`src/rtl/uart_tx_fifo.sv`:
```
// Circular byte FIFO feeding a UART transmitter through a three-state launch sequencer.
// Write-to-tx_start is 2 clk minimum; writes while full are dropped and flagged sticky in overflow.
module uart_tx_fifo #(
  parameter int ADDR_W = 4
) (
  input  logic              clk,
  input  logic              reset,
  input  logic [7:0]        wr_data,
  input  logic              wr_en,
  output logic              full,
  output logic              empty,
  output logic [ADDR_W:0]   level,
  output logic              overflow,
  input  logic              ovf_clr,
  output logic [7:0]        tx_input,
  output logic              tx_start,
  input  logic              tx_ready,
  input  logic              tx_sending
);

  localparam int DEPTH = 1 << ADDR_W;
  localparam logic [ADDR_W:0] LVL_FULL = (ADDR_W+1)'(DEPTH);

  typedef enum logic [1:0] {
    IDLE = 2'd0,
    REQ  = 2'd1,
    WAIT = 2'd2
  } state_t;

  state_t              state_q, state_d;
  logic [7:0]          mem_q [DEPTH];
  logic [ADDR_W-1:0]   wr_ptr_q, rd_ptr_q;
  logic [ADDR_W:0]     level_q, level_d;
  logic                full_q, empty_q;
  logic                ovf_q, ovf_d;
  logic                start_q, start_d;
  logic [7:0]          tx_dat_q, tx_dat_d;
  logic                push, drop, pop;

  assign push  = wr_en & ~full_q;
  assign drop  = wr_en & full_q;
  assign ovf_d = drop | (ovf_q & ~ovf_clr);

  // tx_input is only reloaded on IDLE->REQ so the transmitter sees a stable byte until it starts.
  always_comb begin
    state_d  = state_q;
    start_d  = 1'b0;
    tx_dat_d = tx_dat_q;
    pop      = 1'b0;
    case (state_q)
      IDLE: begin
        if (!empty_q && tx_ready && !tx_sending) begin
          tx_dat_d = mem_q[rd_ptr_q];
          start_d  = 1'b1;
          state_d  = REQ;
        end
      end
      REQ: begin
        start_d = 1'b1;
        if (tx_sending) begin
          start_d = 1'b0;
          pop     = 1'b1;
          state_d = WAIT;
        end
      end
      WAIT: begin
        if (tx_ready && !tx_sending) state_d = IDLE;
      end
      default: state_d = IDLE;
    endcase
  end

  always_comb begin
    level_d = level_q;
    if (push && !pop)      level_d = level_q + 1'b1;
    else if (!push && pop) level_d = level_q - 1'b1;
  end

  always_ff @(posedge clk) begin
    if (!reset) begin
      state_q  <= IDLE;
      wr_ptr_q <= '0;
      rd_ptr_q <= '0;
      level_q  <= '0;
      full_q   <= 1'b0;
      empty_q  <= 1'b1;
      ovf_q    <= 1'b0;
      start_q  <= 1'b0;
      tx_dat_q <= 8'h00;
    end else begin
      state_q  <= state_d;
      level_q  <= level_d;
      full_q   <= (level_d == LVL_FULL);
      empty_q  <= (level_d == '0);
      ovf_q    <= ovf_d;
      start_q  <= start_d;
      tx_dat_q <= tx_dat_d;
      if (push) wr_ptr_q <= wr_ptr_q + 1'b1;
      if (pop)  rd_ptr_q <= rd_ptr_q + 1'b1;
    end
  end

  // Storage needs no reset: pointers and level alone define which entries are valid.
  always_ff @(posedge clk) begin
    if (reset && push) mem_q[wr_ptr_q] <= wr_data;
  end

  assign full     = full_q;
  assign empty    = empty_q;
  assign level    = level_q;
  assign overflow = ovf_q;
  assign tx_input = tx_dat_q;
  assign tx_start = start_q;

endmodule
```
`config.mk`:
```
export PLATFORM = ihp-sg13g2
export DESIGN_NAME = uart_tx_fifo
export DESIGN_NICKNAME = d
export VERILOG_FILES = /design/src/rtl/uart_tx_fifo.sv
export SDC_FILE = /design/constraint.sdc
export NUM_CORES = 1
export LEC_CHECK = 0
export ABC_AREA = 1
export BUFFER_PORTS_ARGS = -buffer_cell sg13g2_buf_4
export CAP_MARGIN = 30
export CELL_PAD_IN_SITES_DETAIL_PLACEMENT = 1
export CELL_PAD_IN_SITES_GLOBAL_PLACEMENT = 2
export CORE_ASPECT_RATIO = 2
export CORE_MARGIN = 20
export CORE_UTILIZATION = 37
export DETAILED_ROUTE_END_ITERATION = 10
export GPL_ROUTABILITY_DRIVEN = 0
export GPL_TIMING_DRIVEN = 0
export HOLD_SLACK_MARGIN = 0.02
export PLACE_DENSITY = 0.76
export SYNTH_ARGS = -nofsm -noshare
export SYNTH_HDL_FRONTEND = slang
export SYNTH_SLANG_ARGS = --single-unit
```
`constraint.sdc`:
```
create_clock -name clk -period 1.1 [get_ports clk]
set_input_delay 0.165 -clock clk [delete_from_list [all_inputs] [get_ports clk]]
set_output_delay 0.165 -clock clk [all_outputs]
set_load 0.02 [all_outputs]
```
Word-level counts from Yosys, hierarchy flattened
Memory sizes are Yosys's and may differ from the RTL's. A register that Yosys moved wholly into a read port is not among the register bits.
Cells that the tools add are included.
Word-level totals
  bits of input ports: 14
  output and inout port bits: 17
  bits in writable memories: 128
  word-level logic and storage cells: 53
  memories: 1
  flip-flop bits (word level): 19
Cells by class
  bitwise logic cells: 6
  multiplexer cells: 13
  reductions and logical operators: 15
  $add $sub $neg: 4
  equality and inequality tests: 6
Memories
  mem_q: depth 16, bits a word 8, rd ports 1, clocked after memory_dff 1, wr ports 1, RTL line 31  | logic [7:0] mem_q [DEPTH];
Operators by type and width (count)
  $mux 5: 2
  $add 4x1->4 const B: 2
  $logic_and 1x1->1: 6
  $mux 1: 6
  $mux 2: 3
  $ne 2x2->1 const B: 3
  $pmux 2 s3: 1
  $add 5x1->5 const B: 1
  $eq 5x5->1 const B: 1
  $logic_not 1->1: 5
  $logic_not 5->1: 1
  $sub 5x1->5 const B: 1
  $and 1x1->1: 3
  $reduce_and 3->1: 1
  $eq 2x1->1 const B: 1
  $eq 2x2->1 const B: 1
  $logic_not 2->1: 1
  $not 1->1: 2
  $pmux 1 s2: 1
  $reduce_and 2->1: 1
  $or 1x1->1: 1

Longest topological paths before layout
Gate-level depths: netlist of run 1.
  depth in word-level cells: 7
  gate-level depth with buffers: 13

Least setup slack after synthesis of run 1
Ideal clock, no wire load.
  kind: reg2reg
  start: register full_q (netlist: full)
  end: memory mem_q[15][0]
  path buffers: 1
  slack: 0.000 ns
  stages on the path, launching flop included: 9
  data arrival time: 0.972 ns
  setup time: 0.128 ns
  period minus slack after synthesis: 1.100 ns
  required time: 0.972 ns
  path through: dfrbpq_1 nor2_2 inv_2 nor2_2 nand2_2 nor2_2 nand2_2 buf_8 o21ai_1
Between the ends
  longest elaborated chain between the ends: 5
RTL lines
  from (decl): RTL line 34  | logic full_q, empty_q;
  from (signal assigned): RTL line 93  | full_q <= (level_d == LVL_FULL);
  $not 1->1: RTL line 40  | assign push = wr_en & ~full_q;
  $and 1x1->1: RTL line 40
  $logic_and 1x1->1: RTL line 105  | if (reset && push) mem_q[wr_ptr_q] <= wr_data;
  $mux 1: RTL line 105
  $mux 1 (implied by the code): RTL line 105
  to (decl): RTL line 31
Every way passes these cells.

==> impl_metrics.tcl, run 1 <==
set metrics [dict create \
    ys.flop_type "dfrbpq_1" \
    diodes 0 \
    cpMostUsedCell "nand3_1" \
    max-cap-violations 0 \
    antenna_found_initial 0 \
    tritoncts "built" \
    crit_chain "buf_8 > buf_2 > buf_8 > buf_16 > nand2b_1 > nand3_1 > nand3_1 > nand3_1 > and2_1 > a21oi_1" \
    max_slew.worst_pin.slew_ps 379 \
    syn_area_per_cell_um2 16.2 \
    layout.cells.non_filler 1206 \
    min_from "reset" \
    nWellTaps 0 \
    slowest_delay_ps 260 \
    synth-seq-cells 155 \
    routed.top_layer "Metal4" \
    maxSlewViolCount 0 \
    nNetsFinal 1217 \
    period_minus_slack_ps 1410 \
    critPathTopFamily "simple AND/OR/NAND/NOR gates" \
    antenna_left 0 \
    hold_depth 3 \
    numCtsBuffers 49 \
    die_area_um2 54000 \
    viasPerCell 5.85 \
    worstSetupStartpointType "flip-flop" \
    port_buffers 29 \
    status "finished with violations" \
    clock_skew_ps 7.47 \
    core-area_um2 35600 \
    netlist_instances 828 \
    drt-initial-drc-count 480 \
    worst_hold_path.endpoint "tx_input[7]" \
    root_buffer "buf_8" \
    place_ws_ps -810 \
    cts_max_level 5 \
    syn_to_final_growth_pct 46.7 \
    cp_max_fo 8 \
    p_total_mw 16.4 \
    p_sw_share_pct 19.1 \
    fill_cells 2329 \
    netlist_area_um2 13400 \
    power.internal_mw 13.3 \
    drcViolationCount 0 \
    routed_wl_mm 40.5 \
    period_share_pct 128 \
    min_path_type "input pin to flip-flop" \
    final_hold_viol_count 0 \
    crit_path_end_kind "flip-flop" \
    combPwrFrac_pct 10.1 \
    rsz0062_at_grt "yes" \
    route.vias.total 7053 \
    clkPwrFrac_pct 38.7 \
    track_usage_pct 10.1 \
    die_w_um 175 \
    power_density_nw_per_um2 833 \
    wl_metal2_mm 24.5 \
    dpl.cell_count 1059 \
    crit_type "flip-flop to flip-flop" \
    row_count 70 \
    seqCellArea_um2 7600 \
    arrival_ps 1660 \
    ioPinCount 31 \
    vdd_drop_max_mv 11.9 \
    multiInputGateArea_um2 5330 \
    clock-sinks 155 \
    drv_fanout 1 \
    max_freq_mhz 710 \
    r2r_cells 10 \
    clock_path_buffers 3 \
    reg2reg_slack_ps -310 \
    stdcell_area_um2 19700 \
    grt_pass1_wl_mm 56.6 \
    finalSetupViolations 140 \
    dpl_cell_area_um2 15300 \
    synthDistinctLibCells 26 \
    dr.pass1.iters 5 \
    grt_pass1_vias 6912 \
    wl_metal3_mm 13.7 \
    worst-path-buf-inv 4 \
    wl_metal4_mm 2.40 \
    die_y_um 309 \
    hold_ws_ps 61.3 \
    dp_hpwl_mm 29.2 \
    maxSlewHeadroom_pct 84.9 \
    clkLatencyLatePin_ps 380 \
    p_seq_share_pct 51.2 \
    critPathSlowestCell "nand3_1" \
    wl_per_cell_um 33.6 \
    cp.required_ps 1350 \
    clkTransAtPathRegs_ps 30 \
    start_util_pct 37.7 \
    grt_max_degree 17 \
    synth_warnings 1 \
    drive_above_1_share_pct 26.5 \
    failed_checks "max-fanout violations, negative setup slack" \
    switchingPower_mw 3.13 \
    overflow 0 \
    r2r-end "tx_input[7]" \
    synth-seq-area-share_pct 56.6 \
    leakage_nw 1040 \
    r2r_start "rd_ptr_q[0]" \
    timing.final.ws_setup_ps -309 \
]
-- power groups by stage --
stage / Clock [mW] / Combinational (mW) / Sequential [mW]
finish: 6.35 / 1.66 / 8.40
global route: 6.63 / 1.81 / 8.43
CTS: 6.38 / 1.53 / 8.39
detailed placement: 0 / 1.34 / 8.45
global placement: 0 / 1.29 / 8.44
floorplan: 0 / 0.708 / 8.45
-- cell type report --
type                            count  area share [%]
Clock inverter                      5           0.138
Clock buffer                       49            7.64
Buffer                             49            4.00
Inverter                           34            1.16
Sequential cell                   155            38.6
Tie cell                          155            5.71
Timing Repair Buffer              171            15.7
Multi-Input combinational cell    588            27.1
-- stage by stage --
stage                     setup TNS, ps  util [%]
final                            -17150      55.4
after CTS                        -16180      52.3
after global placement           -42310      42.1
after global routing             -26650      55.4
after floorplan                       0         -
after detailed placement         -63280      43.0
-- registers in the layout, summed over array words and instances (netlist names) --
name      cells
empty         1
full          1
level         5
mem_q       128
overflow      1
rd_ptr_q      4
state_q       2
tx_input      8
tx_start      1
wr_ptr_q      4
-- logic make-up after synthesis --
kind of cell	count (synthesis)	synth area share, %
other	1	0.0541
flip-flops	155	56.6
XOR/XNOR	2	0.216
AND/OR/NAND/NOR	397	24.7
AO/OA/AOI/OAI	189	12.9
buffers and inverters	84	5.49
-- cells in the final DEF (no fill, tap or decap), types with 5 or more instances in the layout --
cell      instances
dfrbpq_2          5
nand3_1          80
inv_2             5
a22oi_1           6
buf_1            57
inv_1            29
nor2_2           16
buf_2            38
buf_4            39
dfrbpq_1        150
nand2b_1         60
tiehi           155
and2_1            5
nor3_1            9
nand2_2          67
buf_8            91
nand2_1         131
a21oi_1          34
nor2_1           15
buf_16           41
o21ai_1         143
-- per-layer routing --
metal | vias to the layer above | GRT usage [%]
Metal3 | 193 | 11.8
Metal5 | - | 0
Metal4 | 0 | 0.650
Metal2 | 3364 | 30.3
Metal1 | 3496 | -
-- repair_timing --
action                                  in CTS  in global routing
setup buffers                               66                 33
resized for setup                          201                125
hold buffers                                 3                  0
endpoints found under the setup margin     141                147
pin swaps                                   34                 33
endpoints found under the hold margin        2                  0
-- worst max path at each step --
stage           startpoint           end  depth (start not counted)
2_1_floorplan         full  mem_q[15][0]                          8
3_3_place_gp   rd_ptr_q[1]   tx_input[6]                          6
3_5_place_dp   rd_ptr_q[0]   tx_input[7]                         12
4_1_cts        rd_ptr_q[0]   tx_input[7]                         10
5_1_grt        rd_ptr_q[0]   tx_input[7]                         10
6_report       rd_ptr_q[0]   tx_input[7]                         10
-- cells in the mapped netlist (all sizes together), types with 13 or more instances --
cell	instances	area [um^2]
nand2	198	1510
nor2	31	258
nand2b	60	544
dfrbpq	155	7590
nor3	13	140
o21ai	143	1300
a21oi	38	345
nand3	80	726
inv	34	194
buf	50	543
-- worst min-delay path, cell delays in order --
cell and delay, ps:
buf_1 130, o21ai_1 70, a21oi_1 40
Note: power is estimated with default switching activity, not from simulation.
==> run 2, diff against run 1 <==
==> config.mk (replaced) <==
export PLATFORM = ihp-sg13g2
export DESIGN_NAME = uart_tx_fifo
export DESIGN_NICKNAME = d
export VERILOG_FILES = /design/src/rtl/uart_tx_fifo.sv
export SDC_FILE = /design/constraint.sdc
export NUM_CORES = 1
export LEC_CHECK = 0
export BUFFER_PORTS_ARGS = -buffer_cell sg13g2_buf_4
export CAP_MARGIN = 30
export CELL_PAD_IN_SITES_DETAIL_PLACEMENT = 1
export CELL_PAD_IN_SITES_GLOBAL_PLACEMENT = 2
export CORE_ASPECT_RATIO = 2
export CORE_MARGIN = 20
export CORE_UTILIZATION = 42
export DETAILED_ROUTE_END_ITERATION = 10
export GPL_ROUTABILITY_DRIVEN = 0
export GPL_TIMING_DRIVEN = 0
export HOLD_SLACK_MARGIN = 0.02
export PLACE_DENSITY = 0.77
export SYNTH_ARGS = -nofsm -noshare
export SYNTH_HDL_FRONTEND = slang
export SYNTH_SLANG_ARGS = --single-unit
==> impl_metrics.tcl, run 2 <==
set metrics [dict create \
    status "finished with violations" \
    failed_checks "max-fanout violations, negative setup slack" \
    synth_top_area_share_pct 56.7 \
    max-cap-violations 0 \
    finalSetupViolations 12 \
    netlist_instances 518 \
    synth_compound_area_share_pct 1.67 \
    reg2reg_slack_ps -120 \
    nNetsFinal 818 \
    drive_above_1_share_pct 22.3 \
    crit_chain "buf_8 > buf_16 > buf_16 > buf_16 > buf_4 > mux4_1 > mux4_1 > nand2_1 > a21oi_1" \
    clkLatencyLatePin_ps 370 \
    grt_max_degree 17 \
    worstSetupStartpointType "flip-flop" \
    drt-initial-drc-count 237 \
    fill_cells 1796 \
    antenna_left 0 \
    max_freq_mhz 821 \
    overflow 0 \
    die_y_um 293 \
    synth_warnings 1 \
    routed_wl_mm 29.6 \
    viasPerCell 6.04 \
    top_register "mem_q" \
    clock_path_buffers 3 \
    port_buffers 22 \
    die_area_um2 48700 \
    timing.final.ws_setup_ps -118 \
    synth-seq-cells 155 \
    critPathSlowestCell "mux4_1" \
    period_share_pct 111 \
    drcViolationCount 0 \
    synth_xor_area_share_pct 1.08 \
    start_util_pct 42.7 \
    final_common_cell "tiehi" \
    cp_max_fo 8 \
    syn_area_per_cell_um2 25.9 \
    diodes 0 \
    antenna_found_initial 0 \
    arrival_ps 1460 \
    ioPinCount 31 \
    maxSlewViolCount 0 \
    layout.cells.non_filler 807 \
    max_slew.worst_pin.slew_ps 251 \
    grt_pass1_vias 5254 \
    final_hold_viol_count 0 \
    synth_comb_area_leader "multiplexers" \
    synth_most_common_cell "dfrbpq_1" \
    netlist_top_cells_count "dfrbpq_1 (155), mux2_1 (133), mux4_1 (37)" \
    crit_path_end_kind "flip-flop" \
    rsz0062_at_grt "yes" \
    track_usage_pct 8.32 \
    core-area_um2 31400 \
    netlist_area_um2 13400 \
    ys.flop_type "dfrbpq_1" \
    power_density_nw_per_um2 887 \
    cp.required_ps 1340 \
    dp_hpwl_mm 20.7 \
    crit_type "flip-flop to flip-flop" \
    slowest_delay_ps 210 \
    synthSimpleGateAreaFrac_pct 6.55 \
    cts_max_level 5 \
    vdd_drop_max_mv 26.0 \
    root_buffer "buf_8" \
    place_ws_ps -1040 \
    cpMostUsedCell "buf_16" \
    crit_start "rd_ptr_q[1]" \
    synth_area_leaders "dfrbpq_1 (57%), mux2_1 (18%), mux4_1 (11%)" \
    clock_skew_ps 9.15 \
    tritoncts "built" \
    min_path_type "input pin to flip-flop" \
    clock-sinks 155 \
    largest_reg_flops 128 \
    nWellTaps 0 \
    syn_to_final_growth_pct 32.4 \
    grt_pass1_wl_mm 43.2 \
    min_from "wr_data[4]" \
    leakage_nw 933 \
    p_total_mw 15.7 \
    synthDistinctLibCells 31 \
    final_cell_mix "tiehi (155), dfrbpq_1 (149), mux2_1 (133), buf_8 (66), buf_1 (49)" \
    synth_top_area_cell "dfrbpq_1" \
    wl_per_cell_um 36.6 \
    clkTransAtPathRegs_ps 30 \
    die_w_um 166 \
    r2r_start "rd_ptr_q[1]" \
    synth-seq-area-share_pct 56.7 \
    drv_fanout 1 \
    period_minus_slack_ps 1220 \
    route.vias.total 4875 \
    row_count 66 \
    dpl.cell_count 721 \
    synthMuxAreaShare_pct 28.5 \
    dr.pass1.iters 4 \
    numCtsBuffers 49 \
    maxSlewHeadroom_pct 90.0 \
]
run 2: area by class of cell:
type,count,area [um^2],share of cell area (%)
clock inverters,5,27.2,0.153
inverters,8,49.0,0.276
clock buffers,49,1500,8.48
flip-flops and latches,155,7600,42.9
tie cells,155,1120,6.34
multi-input cells,298,5270,29.7
repair buffers,86,1370,7.71
plain buffers,51,797,4.49
run 2: cell families after synthesis:
group	after synthesis
multiplexers	170
XOR/XNOR	10
AO/OA/AOI/OAI	22
AND/OR/NAND/NOR	96
buffers and inverters	64
flip-flops	155
other	1
run 2: final timing paths:
kind,end,depth (start not counted)
worst min register to register,tx_input[5],2
worst max-delay path,tx_input[5],9
worst min-delay path,mem_q[10][4],2
worst max register to register,tx_input[5],9
run 2: per-stage QoR:
stage	cell area [um^2]	util [%]	hold WS [ps]	TNS (ps)
2_1_floorplan	14500	-	293	0
3_3_place_gp	14800	47.3	298	-22880
3_5_place_dp	15000	47.9	302	-59570
4_1_cts	17500	55.7	41.9	-6480
5_1_grt	17700	56.6	42.5	-6940
6_report	17700	56.6	74.0	-780
run 2: timing repair:
| item | CTS | global route |
|---|---|---|
| gates resized for setup | 99 | 39 |
| setup buffers | 24 | 12 |
| endpoints found under the hold margin | 2 | 0 |
| hold buffers | 3 | 0 |
| endpoints found under the setup margin | 150 | 145 |
| pin swaps | 24 | 16 |
run 2: report_power, final:
group          internal, mW  switching, mW  total [mW]
logic                 0.595          0.428        1.02
clock network          4.32           1.96        6.28
registers              8.26          0.169        8.43
total                  13.2           2.55        15.7
run 2: critical path: cells and delay by family, from the launching register on:
family | cells | cell delay (ps)
flops | 1 | 190
buf+inv | 5 | 380
compound gates | 1 | 50
mux | 2 | 410
simple gates | 1 | 50
run 2: layer usage:
layer / track usage, % / wire length [um]
Metal2: 24.4 / 18000
Metal3: 10.5 / 10700
Metal4: 0.177 / 941
Metal5: 0 / 0
==> run 3, diff against run 2 <==
--- a/config.mk
+++ b/config.mk
@@ -16,7 +16,8 @@
 export GPL_ROUTABILITY_DRIVEN = 0
 export GPL_TIMING_DRIVEN = 0
 export HOLD_SLACK_MARGIN = 0.02
-export PLACE_DENSITY = 0.77
+export PLACE_DENSITY_LB_ADDON = 0.08
+export SETUP_SLACK_MARGIN = 0.02
 export SYNTH_ARGS = -nofsm -noshare
 export SYNTH_HDL_FRONTEND = slang
 export SYNTH_SLANG_ARGS = --single-unit
==> impl_metrics.tcl, run 3 (synthesis gave the netlist of run 2 again) <==
set metrics [dict create \
    status "finished with violations" \
    failed_checks "max-fanout violations, negative setup slack" \
    worstSetupStartpointType "flip-flop" \
    nWellTaps 0 \
    die_w_um 166 \
    routed_wl_mm 28.8 \
    viasPerCell 6.01 \
    ioPinCount 31 \
    clkLatencyLatePin_ps 380 \
    grt_pass1_vias 5275 \
    leakage_nw 945 \
    stdcell_area_um2 17500 \
    vdd_drop_max_mv 11.1 \
    crit_type "flip-flop to flip-flop" \
    row_count 66 \
    track_usage_pct 8.27 \
    maxSlewHeadroom_pct 87.4 \
    nNetsFinal 807 \
    switchingPower_mw 2.52 \
    die_area_um2 48700 \
    arrival_ps 1470 \
    drv_fanout 1 \
    period_minus_slack_ps 1220 \
    drt-initial-drc-count 205 \
    wl_metal2_mm 17.6 \
    final_hold_viol_count 0 \
    drcViolationCount 0 \
    dp_hpwl_mm 20.5 \
    power_density_nw_per_um2 895 \
    clkTransAtPathRegs_ps 30 \
    cp.required_ps 1340 \
    cp_max_fo 8 \
    dpl_cell_area_um2 15000 \
    clkPwrFrac_pct 40.0 \
    period_share_pct 111 \
    rsz0062_at_grt "yes" \
    p_seq_share_pct 53.6 \
    wl_metal3_mm 10.9 \
    dr.pass1.iters 4 \
    clock_skew_ps 12.5 \
    routed.top_layer "Metal4" \
    start_util_pct 42.7 \
    finalSetupViolations 117 \
    maxSlewViolCount 0 \
    clock_path_buffers 3 \
    wl_metal4_um 328 \
    route.vias.total 4790 \
    max_slew.worst_pin.slew_ps 315 \
    final_cell_mix "tiehi (155), dfrbpq_1 (151), mux2_1 (133), buf_8 (65), buf_1 (45)" \
    p_total_mw 15.7 \
    antenna_found_initial 0 \
    drive_above_1_share_pct 20.7 \
    crit_path_end_kind "flip-flop" \
    root_buffer "buf_8" \
    max_freq_mhz 818 \
    core-area_um2 31400 \
    antenna_left 0 \
    overflow 0 \
    grt_max_degree 17 \
    max-cap-violations 0 \
    power.internal_mw 13.2 \
    tritoncts "built" \
    fin_util_pct 55.9 \
    numCtsBuffers 49 \
    port_buffers 22 \
    final_common_cell "tiehi" \
    die_y_um 293 \
    timing.final.ws_setup_ps -123 \
    cts_max_level 5 \
    p_sw_share_pct 16.0 \
    combPwrFrac_pct 6.4 \
    grt_pass1_wl_mm 42.8 \
    clock-sinks 155 \
    largest_reg_flops 128 \
    diodes 0 \
    min_path_type "input pin to flip-flop" \
    wl_per_cell_um 36.1 \
    syn_to_final_growth_pct 30.9 \
    top_register "mem_q" \
]
-- run 3: cell types whose count changed in the layout (fill, tap and decap cells not counted), sizes merged --
| cell | previous run | this run |
|---|---|---|
| buf | 183 | 173 |
-- run 3: repair_timing --
| item | CTS | global route |
|---|---|---|
| hold buffers | 2 | 1 |
| pin swaps | 19 | 10 |
| gates resized for setup | 93 | 15 |
| endpoints found under the setup margin | 150 | 146 |
| setup buffers | 18 | 2 |
| hold endpoints to repair | 1 | 1 |
-- run 3: path summary, 6_finish.rpt --
check,start,endpoint,slack [ps],cells after the start
worst min register to register,tx_input[5],tx_input[5],300,2
worst max register to register,rd_ptr_q[1],tx_input[0],-120,8
worst min-delay path,wr_data[6],mem_q[9][6],80,2
worst max-delay path,rd_ptr_q[1],tx_input[0],-120,8
-- run 3: layer usage --
| layer | vias up | global-route usage, % |
|---|---|---|
| Metal2 | 2282 | 23.3 |
| Metal5 | - | 0 |
| Metal1 | 2453 | - |
| Metal4 | 0 | 0.196 |
| Metal3 | 55 | 11.2 |
-- run 3: through the flow --
stage / TNS (ps) / hold slack [ps] / std cells / worst slack [ps]
2_1_floorplan: 0 / 293 / 672 / 40.9
3_3_place_gp: -25430 / 299 / 694 / -317
4_1_cts: -3670 / 25.6 / 795 / -115
5_1_grt: -13440 / 59.6 / 797 / -161
6_report: -3820 / 77.5 / 797 / -123
3_5_place_dp: -62810 / 299 / 721 / -1060
-- run 3: cell type report --
type                            instances  area (um^2)
Inverter                                8         45.4
Fill cell                            1804        13800
Clock buffer                           50         1510
Tie cell                              155         1120
Timing Repair Buffer                   71         1140
Clock inverter                          5         27.2
Buffer                                 55          849
Sequential cell                       155         7600
Multi-Input combinational cell        298         5240
-- run 3: power by group through the flow --
stage                     registers (mW)  logic (mW)  clock network, mW
final                               8.42       0.999               6.28
after global routing                8.45        1.09               6.59
after CTS                           8.42       0.974               6.35
after detailed placement            8.48       0.898                  0
after global placement              8.46       0.862                  0
after floorplan                     8.44       0.675                  0
-- run 3: critical path, stage by stage, from the launching register on --
cell	delay, ps
dfrbpq_2	200
buf_8	80
buf_16	70
buf_16	70
buf_16	80
mux4_1	230
mux4_1	240
nand2_2	70
a21oi_2	50
